File: src/rtl/iiitb_icg_ctrl.sv
// Multi-channel clock-gating controller: per-channel idle FSM, negedge enable flop, AND gate.
// Optional macro ICG_STATS_EN builds saturating per-channel gated-cycle counters.
module iiitb_icg_ctrl #(
    parameter int NCH         = 4,
    parameter int IDLE_CYCLES = 8,
    parameter int CNT_W       = 8,
    parameter int STAT_W      = 16,
    localparam int SEL_W      = (NCH > 1) ? $clog2(NCH) : 1
) (
    input  logic              clk,
    input  logic              rst,
    input  logic [NCH-1:0]    act,
    input  logic [NCH-1:0]    force_on,
    input  logic              cg_en,
    input  logic              te,
    output logic [NCH-1:0]    cgclk,
    output logic [NCH-1:0]    gated,
    input  logic [SEL_W-1:0]  stat_sel,
    output logic [STAT_W-1:0] stat_cnt
);

    typedef enum logic [1:0] {
        ST_ACTIVE = 2'd0,
        ST_IDLE   = 2'd1,
        ST_GATED  = 2'd2
    } state_t;

    localparam logic [CNT_W-1:0] LAST_IDLE = CNT_W'(IDLE_CYCLES - 1);

    state_t           state_q [NCH];
    state_t           state_d [NCH];
    logic [CNT_W-1:0] cnt_q   [NCH];
    logic [CNT_W-1:0] cnt_d   [NCH];
    logic [NCH-1:0]   en_req;
    logic [NCH-1:0]   en_lat;

    always_ff @(posedge clk or posedge rst) begin
        if (rst) begin
            for (int i = 0; i < NCH; i++) begin
                state_q[i] <= ST_ACTIVE;
                cnt_q[i]   <= '0;
            end
        end else begin
            for (int i = 0; i < NCH; i++) begin
                state_q[i] <= state_d[i];
                cnt_q[i]   <= cnt_d[i];
            end
        end
    end

    always_comb begin
        for (int i = 0; i < NCH; i++) begin
            state_d[i] = state_q[i];
            cnt_d[i]   = cnt_q[i];
            case (state_q[i])
                ST_ACTIVE: begin
                    cnt_d[i] = '0;
                    if (!act[i]) begin
                        if (IDLE_CYCLES > 1) begin
                            state_d[i] = ST_IDLE;
                            cnt_d[i]   = CNT_W'(1);
                        end else begin
                            state_d[i] = ST_GATED;
                        end
                    end
                end
                ST_IDLE: begin
                    if (act[i]) begin
                        state_d[i] = ST_ACTIVE;
                        cnt_d[i]   = '0;
                    end else if (cnt_q[i] == LAST_IDLE) begin
                        state_d[i] = ST_GATED;
                        cnt_d[i]   = '0;
                    end else begin
                        cnt_d[i] = cnt_q[i] + 1'b1;
                    end
                end
                ST_GATED: begin
                    if (act[i]) begin
                        state_d[i] = ST_ACTIVE;
                        cnt_d[i]   = '0;
                    end
                end
                default: begin
                    state_d[i] = ST_ACTIVE;
                    cnt_d[i]   = '0;
                end
            endcase
        end
    end

    // Overrides only touch the enable request; the FSM keeps tracking activity underneath.
    always_comb begin
        for (int i = 0; i < NCH; i++) begin
            gated[i]  = (state_q[i] == ST_GATED);
            en_req[i] = (state_q[i] != ST_GATED) | force_on[i] | ~cg_en | te;
        end
    end

    // Enable changes only while clk is low, so the AND below cannot chop a high phase.
    always_ff @(negedge clk or posedge rst) begin
        if (rst) begin
            en_lat <= '1;
        end else begin
            en_lat <= en_req;
        end
    end

    assign cgclk = {NCH{clk}} & en_lat;

`ifdef ICG_STATS_EN
    logic [STAT_W-1:0] stat_q [NCH];
    logic [STAT_W-1:0] stat_mux;

    always_ff @(posedge clk or posedge rst) begin
        if (rst) begin
            for (int i = 0; i < NCH; i++) begin
                stat_q[i] <= '0;
            end
        end else begin
            for (int i = 0; i < NCH; i++) begin
                if (!en_lat[i] && (stat_q[i] != {STAT_W{1'b1}})) begin
                    stat_q[i] <= stat_q[i] + 1'b1;
                end
            end
        end
    end

    // Out-of-range selects fall through to zero.
    always_comb begin
        stat_mux = '0;
        for (int i = 0; i < NCH; i++) begin
            if (int'(stat_sel) == i) begin
                stat_mux = stat_q[i];
            end
        end
    end

    always_ff @(posedge clk or posedge rst) begin
        if (rst) begin
            stat_cnt <= '0;
        end else begin
            stat_cnt <= stat_mux;
        end
    end
`else
    logic unused_stat_sel;
    assign unused_stat_sel = ^stat_sel;
    assign stat_cnt        = '0;
`endif

endmodule

File: config.mk
export PLATFORM = ihp-sg13g2
export DESIGN_NAME = iiitb_icg_ctrl
export DESIGN_NICKNAME = d
export VERILOG_FILES = /design/src/rtl/iiitb_icg_ctrl.sv
export SDC_FILE = /design/constraint.sdc
export NUM_CORES = 1
export LEC_CHECK = 0
export ABC_CLOCK_PERIOD_IN_PS = 3400
export BUFFER_PORTS_ARGS = -buffer_cell sg13g2_buf_1
export CORE_MARGIN = 35
export CORE_UTILIZATION = 60
export CTS_CLUSTER_DIAMETER = 40
export DETAILED_ROUTE_END_ITERATION = 6
export GPL_TIMING_DRIVEN = 0
export PLACE_DENSITY = 0.92
export SLEW_MARGIN = 20
export SYNTH_ARGS = -nofsm -noshare
export SYNTH_HDL_FRONTEND = slang
export SYNTH_SLANG_ARGS = --single-unit
File: constraint.sdc
create_clock -name clk -period 3.4 [get_ports clk]
set_input_delay 0.34 -clock clk [delete_from_list [all_inputs] [get_ports clk]]
set_output_delay 0.34 -clock clk [all_outputs]
set_load 0.02 [all_outputs]
==> results.sh, run 1 <==
export IMPL_ant_nets=0
export IMPL_hold_viol=0
export IMPL_setup_viol_count_final=0
export IMPL_hpwl_um=6050
export IMPL_r2r_start="state_q[7]"
export IMPL_yosysTopAreaCellShare=0.502
export IMPL_fanout_violations=0
export IMPL_clockBufferDepth=2
export IMPL_tap_cell_count=0
export IMPL_rsz0062_at_grt="no"
export IMPL_hold_class="input pin to register"
export IMPL_clock_latency_ns=0.22
export IMPL_gp_congestion=0.489
export IMPL_routed_wl_um=7800
export IMPL_fin_area_mm2=0.00481
export IMPL_nets=350
export IMPL_yosys_top_cells_area="dfrbpq_1 (50%), a21oi_1 (6.1%), nor2_1 (3.9%), buf_1 (3.7%), nand2_1 (3.4%)"
export IMPL_critical_path_required_ns=3.06
export IMPL_start_kind="register"
export IMPL_rrSetupSlack_ns=0.79
export IMPL_drc_errors=0
export IMPL_drt_iter0_drc=151
export IMPL_slew_violations=0
export IMPL_whs_ns=0.265
export IMPL_die_h_um=155
export IMPL_critPathKind="register to output pin"
export IMPL_status="complete, no violations"
export IMPL_postCtsResizedCells=0
export IMPL_clockRootBuffer="buf_4"
export IMPL_cts_buffers=9
export IMPL_grt_max_degree=9
export IMPL_fin_skew_ns=0.0105
export IMPL_std_cell_rows=21
export IMPL_start_util=0.641
export IMPL_antenna_cells=0
export IMPL_dieArea_mm2=0.0239
export IMPL_coreArea_mm2=0.00671
export IMPL_cap_viol_max_count=0
export IMPL_endpoint_kind="output pin"
export IMPL_netlist_instances=273
export IMPL_min_to="cnt_q[29]"
export IMPL_place_area_mm2=0.00462
export IMPL_grt_overflow=0
export IMPL_drive_above_1_share=0.0387
export IMPL_p_per_area_mw_per_mm2=224
export IMPL_synth_area_mm2=0.00430
export IMPL_drtPass1Iterations=4
export IMPL_p_total_mw=1.08
export IMPL_final_common_cell="buf_1"
export IMPL_ir_worst_vdd_mv=1.42
export IMPL_cts_setup_buffers=0
export IMPL_syn_mean_instance_area_um2=15.7
export IMPL_cp_arrival_ns=2.30
export IMPL_final_cells=336
export IMPL_yosysWarnings=1
export IMPL_cts_tree="built"
export IMPL_vias_per_cell=5.91
export IMPL_worst_r2r_endpoint="en_lat[0]"
export IMPL_power_leakage_nw=141
export IMPL_tns_ns=0
export IMPL_yosysUniqueCellTypes=28
export IMPL_critical_path_max_fanout=1
export IMPL_grt_pass1_vias=1908
export IMPL_htree_levels=3
export IMPL_relSlewSlack=0.878
export IMPL_antenna_found_initial=0
export IMPL_hp_start="act[0]"
export IMPL_reg2reg_depth=5
export IMPL_ios=38
export IMPL_grt_pass1_wl_um=11900
export IMPL_cts_clk_slew_worst_paths_ns=0.04
export IMPL_holdPathStages=2
export IMPL_io_buffers=17
export IMPL_post_drt_wl_per_cell_um=23.2
export IMPL_die_x_um=155
export IMPL_layout_common_cells="buf_1 (54), dfrbpq_1 (44), a21oi_1 (29)"
export IMPL_numPlacedInstances=318
export IMPL_cts_hold_buf=0
export IMPL_tightest_slew_ns=0.306
export IMPL_synth_seq_cells=44
export IMPL_grt_util_all_layers=0.0435
export IMPL_area_growth_pct=11.9
export IMPL_num_vias=1986
export IMPL_yosysTopAreaCell="dfrbpq_1"
export IMPL_ys_seq_area_frac=0.502
## critical path, cell delays in order (launching register included)
cell and delay (ns):
dfrbpq_1 0.17, nor2_1 0.07, buf_1 0.14
## state kept, by name (all words and copies together) (netlist names)
name and count:
cnt_q 32, en_lat 4, state_q 8
## per-stage QoR
stage | setup slack [ns] | util
2_1_floorplan | 0.384 | -
3_3_place_gp | 0.0602 | 0.676
3_5_place_dp | 0.631 | 0.690
4_1_cts | 0.755 | 0.717
5_1_grt | 0.695 | 0.717
6_report | 0.763 | 0.717
## worst max path at each step
stage,startpoint,endpoint,slack (ns),cells past startpoint
2_1_floorplan,rst,en_lat[0],0.38,1
3_3_place_gp,rst,en_lat[2],0.06,2
3_5_place_dp,rst,en_lat[3],0.63,4
4_1_cts,en_lat[2],cgclk[2],0.75,2
5_1_grt,state_q[7],en_lat[0],0.70,5
6_report,en_lat[2],cgclk[2],0.76,2
## cells in the mapped netlist
| cell type | instances |
|---|---|
| dfrbpq_1 | 44 |
| nand2b_1 | 6 |
| and2_1 | 5 |
| tielo | 1 |
| nor2b_2 | 2 |
| and4_1 | 3 |
| a21o_1 | 2 |
| or4_1 | 3 |
| xor2_1 | 4 |
| a21oi_1 | 29 |
| and3_1 | 6 |
| nand3_1 | 13 |
| nand2_1 | 20 |
| or3_1 | 8 |
| nand4_1 | 3 |
| mux2_1 | 5 |
| a21o_2 | 1 |
| nor4_1 | 4 |
| inv_1 | 15 |
| buf_1 | 22 |
| or2_1 | 3 |
| xnor2_1 | 6 |
| nor3_1 | 9 |
| a22oi_1 | 13 |
| nor2b_1 | 6 |
| o21ai_1 | 16 |
| nor2_1 | 23 |
| buf_2 | 1 |
## where the power goes
group          switching (mW)  total, mW  internal (mW)
Clock                   0.185      0.318          0.132
Sequential            0.00720      0.713          0.705
Combinational          0.0305     0.0465         0.0160
## kinds of logic after synthesis
group                     Yosys count  share of synthesized area
buffers and inverters              38                     0.0583
DFF                                44                      0.502
other                               1                    0.00169
muxes                               5                     0.0211
and+or+nand+nor                   114                      0.247
AOI/OAI and AO/OA                  61                      0.137
xor gates and xnor gates           10                     0.0338
## per-layer routing
layer | global-route usage | up-vias | wire length (um)
Metal4 | 0 | 3 | 179
Metal5 | 0 | - | 47
Metal2 | 0.106 | 869 | 4210
Metal1 | - | 1078 | -
Metal3 | 0.0717 | 36 | 3370
## final cells by class
| cell class | count | area [um^2] |
|---|---|---|
| inverters | 14 | 76.2 |
| clock inverters | 8 | 43.5 |
| flip-flops and latches | 44 | 2160 |
| fillers | 307 | 1900 |
| clock buffers | 15 | 174 |
| tie cells | 16 | 116 |
| multi-input cells | 190 | 1890 |
| plain buffers | 23 | 169 |
| repair buffers | 26 | 189 |
Power figures use the tool's default switching activity.
==> run 2, diff against run 1 <==
--- a/config.mk
+++ b/config.mk
@@ -5,14 +5,15 @@
 export SDC_FILE = /design/constraint.sdc
 export NUM_CORES = 1
 export LEC_CHECK = 0
-export ABC_CLOCK_PERIOD_IN_PS = 3400
+export ABC_AREA = 1
+export ABC_CLOCK_PERIOD_IN_PS = 2300
 export BUFFER_PORTS_ARGS = -buffer_cell sg13g2_buf_1
 export CORE_MARGIN = 35
-export CORE_UTILIZATION = 60
+export CORE_UTILIZATION = 51
 export CTS_CLUSTER_DIAMETER = 40
 export DETAILED_ROUTE_END_ITERATION = 6
 export GPL_TIMING_DRIVEN = 0
-export PLACE_DENSITY = 0.92
+export PLACE_DENSITY = 0.84
 export SLEW_MARGIN = 20
 export SYNTH_ARGS = -nofsm -noshare
 export SYNTH_HDL_FRONTEND = slang
==> constraint.sdc (replaced) <==
create_clock -name clk -period 2.3 [get_ports clk]
set_input_delay 0.23 -clock clk [delete_from_list [all_inputs] [get_ports clk]]
set_output_delay 0.23 -clock clk [all_outputs]
set_load 0.02 [all_outputs]
==> results.sh, run 2 <==
export IMPL_crit_family="flip-flops"
export IMPL_netlist_instances=275
export IMPL_fin_util=0.618
export IMPL_drive_above_1_share=0.116
export IMPL_clockRootBuffer="buf_4"
export IMPL_cp_arrival_ns=1.75
export IMPL_cap_viol_max_count=0
export IMPL_die_h_um=160
export IMPL_pwr_share_seq=0.663
export IMPL_status="complete, no violations"
export IMPL_cpPeakStageDelay_ns=0.17
export IMPL_antenna_cells=0
export IMPL_hold_viol=0
export IMPL_critical_path_required_ns=2.07
export IMPL_cts_buffers=9
export IMPL_yosysTopAreaCellShare=0.527
export IMPL_synth_common_cells="dfrbpq_1 (44), inv_1 (38), nand2_1 (32)"
export IMPL_p_int_mw=1.26
export IMPL_clock_latency_ns=0.24
export IMPL_path_buf_inv=1
export IMPL_gp_congestion=0.498
export IMPL_dieArea_mm2=0.0254
export IMPL_multiInputGateArea_mm2=0.00153
export IMPL_nFillCells=415
export IMPL_antenna_found_initial=0
export IMPL_yosysTopAreaCell="dfrbpq_1"
export IMPL_comb_power_share=0.041
export IMPL_endpoint_kind="output pin"
export IMPL_fin_skew_ns=0.0146
export IMPL_hpwl_um=5690
export IMPL_grt_pass1_wl_um=11200
export IMPL_synth_simple_area_share=0.280
export IMPL_largest_register_ffs=32
export IMPL_p_per_area_mw_per_mm2=345
export IMPL_ir_worst_vdd_mv=3.37
export IMPL_clockBufferDepth=2
export IMPL_die_x_um=160
export IMPL_critical_path_max_fanout=1
export IMPL_synth_area_mm2=0.00409
export IMPL_largest_register="cnt_q"
export IMPL_grt_pass1_vias=1872
export IMPL_nets=349
export IMPL_grt_util_all_layers=0.0385
export IMPL_relSlewSlack=0.902
export IMPL_slew_violations=0
export IMPL_crit_path_cell_trace="nor2_1 > buf_1"
export IMPL_yosys_top_cells_area="dfrbpq_1 (53%), nand2_1 (5.7%), inv_1 (5.1%), a21oi_1 (4.2%), nor2_1 (4.1%)"
export IMPL_ant_nets=0
export IMPL_setup_viol_count_final=0
export IMPL_start_kind="register"
export IMPL_coreArea_mm2=0.00742
export IMPL_drc_errors=0
export IMPL_hold_class="input pin to register"
export IMPL_drt_iter0_drc=118
export IMPL_final_common_cell="buf_1"
export IMPL_tns_ns=0
export IMPL_syn_mean_instance_area_um2=14.9
export IMPL_grt_max_degree=9
export IMPL_synth_comb_area_leader="simple AND/OR/NAND/NOR gates"
export IMPL_cts_hold_buf=0
export IMPL_synth_most_common_cell="dfrbpq_1"
export IMPL_ys_seq_area_frac=0.527
export IMPL_htree_levels=3
export IMPL_area_growth_pct=12.2
export IMPL_whs_ns=0.200
export IMPL_cts_tree="built"
export IMPL_cts_clk_slew_worst_paths_ns=0.04
export IMPL_power_share_switching=0.204
export IMPL_routed_wl_um=7060
export IMPL_critPathKind="register to output pin"
export IMPL_final_seq_area_mm2=0.00216
export IMPL_drtPass1Iterations=4
export IMPL_synth_seq_cells=44
export IMPL_timing_final_ws_setup_ns=0.322
export IMPL_synth_xor_area_frac=0
export IMPL_switching_power_mw=0.323
export IMPL_p_clk_frac=0.296
export IMPL_postCtsResizedCells=0
export IMPL_io_buffers=19
export IMPL_rsz0062_at_grt="no"
export IMPL_std_cell_rows=22
export IMPL_synth_compound_area_frac=0.0945
export IMPL_slowest_stage="dfrbpq_1"
export IMPL_start_util=0.551
export IMPL_yosysUniqueCellTypes=24
export IMPL_final_cells=336
export IMPL_numPlacedInstances=317
export IMPL_vias_per_cell=5.43
export IMPL_grt_overflow=0
export IMPL_ios=38
export IMPL_tightest_slew_ns=0.247
export IMPL_reg_top3="cnt_q (32), state_q (8), en_lat (4)"
export IMPL_layout_common_cells="buf_1 (46), inv_1 (44), dfrbpq_1 (44)"
export IMPL_tap_cell_count=0
export IMPL_fanout_violations=0
export IMPL_pre_cts_slack_ns=0.243
export IMPL_synth_ff_type="dfrbpq_1"
export IMPL_power_leakage_nw=191
export IMPL_synthMuxAreaShare=0
export IMPL_cts_setup_buffers=0
export IMPL_num_vias=1826
export IMPL_post_drt_wl_per_cell_um=21.0
export IMPL_yosysWarnings=1
==> run 2: cell count changes after synthesis, moves of 6 or more <==
cell,before,now
inv_1,15,38
a22oi_1,13,0
nand2_1,20,32
a21oi_1,29,19
nor2_2,0,10
nand2_2,0,8
nor3_1,9,17
or3_1,8,0
buf_1,22,16
xnor2_1,6,0
==> run 2: routing by layer <==
metal | routed length (um) | GRT usage | vias to the layer above
Metal1 | - | - | 1027
Metal2 | 3680 | 0.0902 | 761
Metal3 | 3230 | 0.0664 | 36
Metal4 | 130 | 0 | 2
Metal5 | 10 | 0 | -
==> run 2: final timing paths <==
check,depth (start not counted),from,to,slack (ns)
max in group asynchronous,4,rst,en_lat[0],0.49
min,3,act[0],cnt_q[24],0.20
max,2,en_lat[3],cgclk[3],0.32
min in group asynchronous,3,rst,state_q[3],0.34
min reg2reg,2,cnt_q[26],cnt_q[26],0.29
max reg2reg,2,state_q[5],en_lat[1],0.52
==> run 2: through the flow <==
| stage | area, um^2 | power (mW) |
|---|---|---|
| CTS | 4580 | 1.59 |
| global route | 4580 | 1.64 |
| finish | 4580 | 1.58 |
| floorplan | 4200 | 1.18 |
| detailed placement | 4390 | 1.23 |
| global placement | 4340 | 1.22 |
==> run 2: layout make-up <==
type	count	share of cell area
tie cells	16	0.0253
multi-input cells	168	0.334
inverters	45	0.0602
plain buffers	16	0.0253
flip-flops and latches	44	0.470
repair buffers	23	0.0364
clock inverters	8	0.00950
clock buffers	16	0.0396
==> run 2: cells by family (layout without fill, tap and decap cells) <==
kind of cell | count (synthesis) | after routing
buf+inv | 62 | 108
other cells | 1 | 16
compound gates | 39 | 39
simple gates | 129 | 129
flops | 44 | 44
==> run 2: worst min-delay path, stage by stage <==
cell and delay [ns]:
buf_1 0.07, a21o_1 0.07, a21oi_1 0.03
==> run 2: power groups by stage <==
stage	Combinational (mW)	Sequential, mW	Clock, mW
after global routing	0.0738	1.05	0.519
after global placement	0.0586	1.06	0.101
after floorplan	0.0469	1.06	0.0752
final	0.0646	1.05	0.469
after detailed placement	0.0630	1.06	0.101
after CTS	0.0633	1.05	0.480
==> run 3, diff against run 2 <==
--- a/config.mk
+++ b/config.mk
@@ -6,14 +6,14 @@
 export NUM_CORES = 1
 export LEC_CHECK = 0
 export ABC_AREA = 1
-export ABC_CLOCK_PERIOD_IN_PS = 2300
+export ABC_CLOCK_PERIOD_IN_PS = 2250
 export BUFFER_PORTS_ARGS = -buffer_cell sg13g2_buf_1
 export CORE_MARGIN = 35
-export CORE_UTILIZATION = 51
+export CORE_UTILIZATION = 56
 export CTS_CLUSTER_DIAMETER = 40
 export DETAILED_ROUTE_END_ITERATION = 6
 export GPL_TIMING_DRIVEN = 0
-export PLACE_DENSITY = 0.84
+export PLACE_DENSITY = 0.88
 export SLEW_MARGIN = 20
 export SYNTH_ARGS = -nofsm -noshare
 export SYNTH_HDL_FRONTEND = slang
==> constraint.sdc (replaced) <==
create_clock -name clk -period 2.25 [get_ports clk]
set_input_delay 0.225 -clock clk [delete_from_list [all_inputs] [get_ports clk]]
set_output_delay 0.225 -clock clk [all_outputs]
set_load 0.02 [all_outputs]
==> results.sh, run 3 (synthesis results as in run 2) <==
export IMPL_power_leakage_nw=153
export IMPL_tightest_slew_ns=0.255
export IMPL_tns_ns=0
export IMPL_wl_metal2_um=3600
export IMPL_holdPathStages=4
export IMPL_drtPass1Iterations=4
export IMPL_grt_pass1_wl_um=10700
export IMPL_final_common_cell="buf_1"
export IMPL_status="complete, no violations"
export IMPL_cts_hold_buf=0
export IMPL_die_x_um=155
export IMPL_start_util=0.606
export IMPL_hold_viol=0
export IMPL_setup_viol_count_final=0
export IMPL_fin_util=0.679
export IMPL_grt_util_all_layers=0.0395
export IMPL_endpoint_kind="output pin"
export IMPL_largest_register_ffs=32
export IMPL_drive_above_1_share=0.116
export IMPL_cts_clk_slew_worst_paths_ns=0.04
export IMPL_p_per_area_mw_per_mm2=352
export IMPL_area_growth_pct=12.0
export IMPL_routed_wl_um=6790
export IMPL_tap_cell_count=0
export IMPL_std_cell_rows=21
export IMPL_antenna_found_initial=0
export IMPL_critical_path_required_ns=2.03
export IMPL_clockBufferDepth=2
export IMPL_hpwl_um=5440
export IMPL_grt_max_degree=9
export IMPL_largest_register="cnt_q"
export IMPL_antenna_cells=0
export IMPL_layout_common_cells="buf_1 (45), inv_1 (44), dfrbpq_1 (44)"
export IMPL_cts_tree="built"
export IMPL_hold_class="input pin to register"
export IMPL_num_vias=1864
export IMPL_clockRootBuffer="buf_4"
export IMPL_critPathKind="register to output pin"
export IMPL_critical_path_max_fanout=1
export IMPL_relSlewSlack=0.898
export IMPL_drc_errors=0
export IMPL_slew_violations=0
export IMPL_routed_wl_metal4_um=117
export IMPL_dieArea_mm2=0.0242
export IMPL_vias_per_cell=5.56
export IMPL_cts_buffers=9
export IMPL_dr_wl_metal3_um=3070
export IMPL_nets=348
export IMPL_drt_iter0_drc=145
export IMPL_start_kind="register"
export IMPL_nFillCells=346
export IMPL_cap_viol_max_count=0
export IMPL_cp_arrival_ns=1.73
export IMPL_ant_nets=0
export IMPL_clock_latency_ns=0.23
export IMPL_post_drt_wl_per_cell_um=20.3
export IMPL_coreArea_mm2=0.00674
export IMPL_grt_overflow=0
export IMPL_rsz0062_at_grt="no"
export IMPL_ir_worst_vdd_mv=2.00
export IMPL_reg_top3="cnt_q (32), state_q (8), en_lat (4)"
export IMPL_postCtsResizedCells=0
export IMPL_fin_skew_ns=0.0105
export IMPL_io_buffers=19
export IMPL_cts_setup_buffers=0
export IMPL_htree_levels=3
export IMPL_fanout_violations=0
export IMPL_ios=38
export IMPL_reg2reg_depth=1
export IMPL_gp_congestion=0.496
export IMPL_grt_pass1_vias=1813
export IMPL_die_h_um=155
run 3: cell count changes in the layout (fill, tap and decap cells not counted), sizes merged:
cell / previous run / this run
buf: 55 / 54
run 3: cell type report:
class                      count  area, um^2  share of cell area
sequential                    44        2160               0.471
multi-input combinational    168        1530               0.334
inverter                      45         276              0.0602
clock buffer                  16         181              0.0396
timing repair buffer          22         160              0.0349
buffer                        16         116              0.0254
tie                           16         116              0.0254
clock inverter                 8        43.5             0.00951
run 3: path summary, 6_finish.rpt:
check,from,end,slack (ns)
setup / recovery,en_lat[2],cgclk[2],0.29
hold / removal,act[2],cnt_q[8],0.19
setup reg to reg,state_q[0],en_lat[3],0.52
hold reg to reg,state_q[1],cnt_q[0],0.29
max in group asynchronous,rst,en_lat[0],0.39
min in group asynchronous,rst,state_q[1],0.35
run 3: worst max-delay path, stage by stage (launching register included):
cell and delay (ns):
dfrbpq_1 0.17, nor2_1 0.07, buf_1 0.15
run 3: metrics by stage:
step                total power [mW]  instances  hold slack, ns  setup slack (ns)  area [um^2]
floorplan                       1.21        290           0.263             0.324         4200
global placement                1.25        309           0.276             0.109         4340
detailed placement              1.25        316           0.276             0.162         4390
CTS                             1.62        335           0.176             0.285         4580
global route                    1.67        335           0.175             0.238         4580
finish                          1.61        335           0.188             0.290         4580
run 3: metal layers:
metal / part of all wire / global-route usage / up-vias
Metal1: - / - / 1016
Metal2: 0.53 / 0.0974 / 820
Metal3: 0.45 / 0.0640 / 28
Metal4: 0.017 / 0 / 0
Metal5: 0 / 0 / -
run 3: power breakdown:
part | total, mW | switching, mW | internal, mW
registers | 1.07 | 0.00736 | 1.06
clock network | 0.474 | 0.272 | 0.202
logic | 0.0665 | 0.0464 | 0.0201
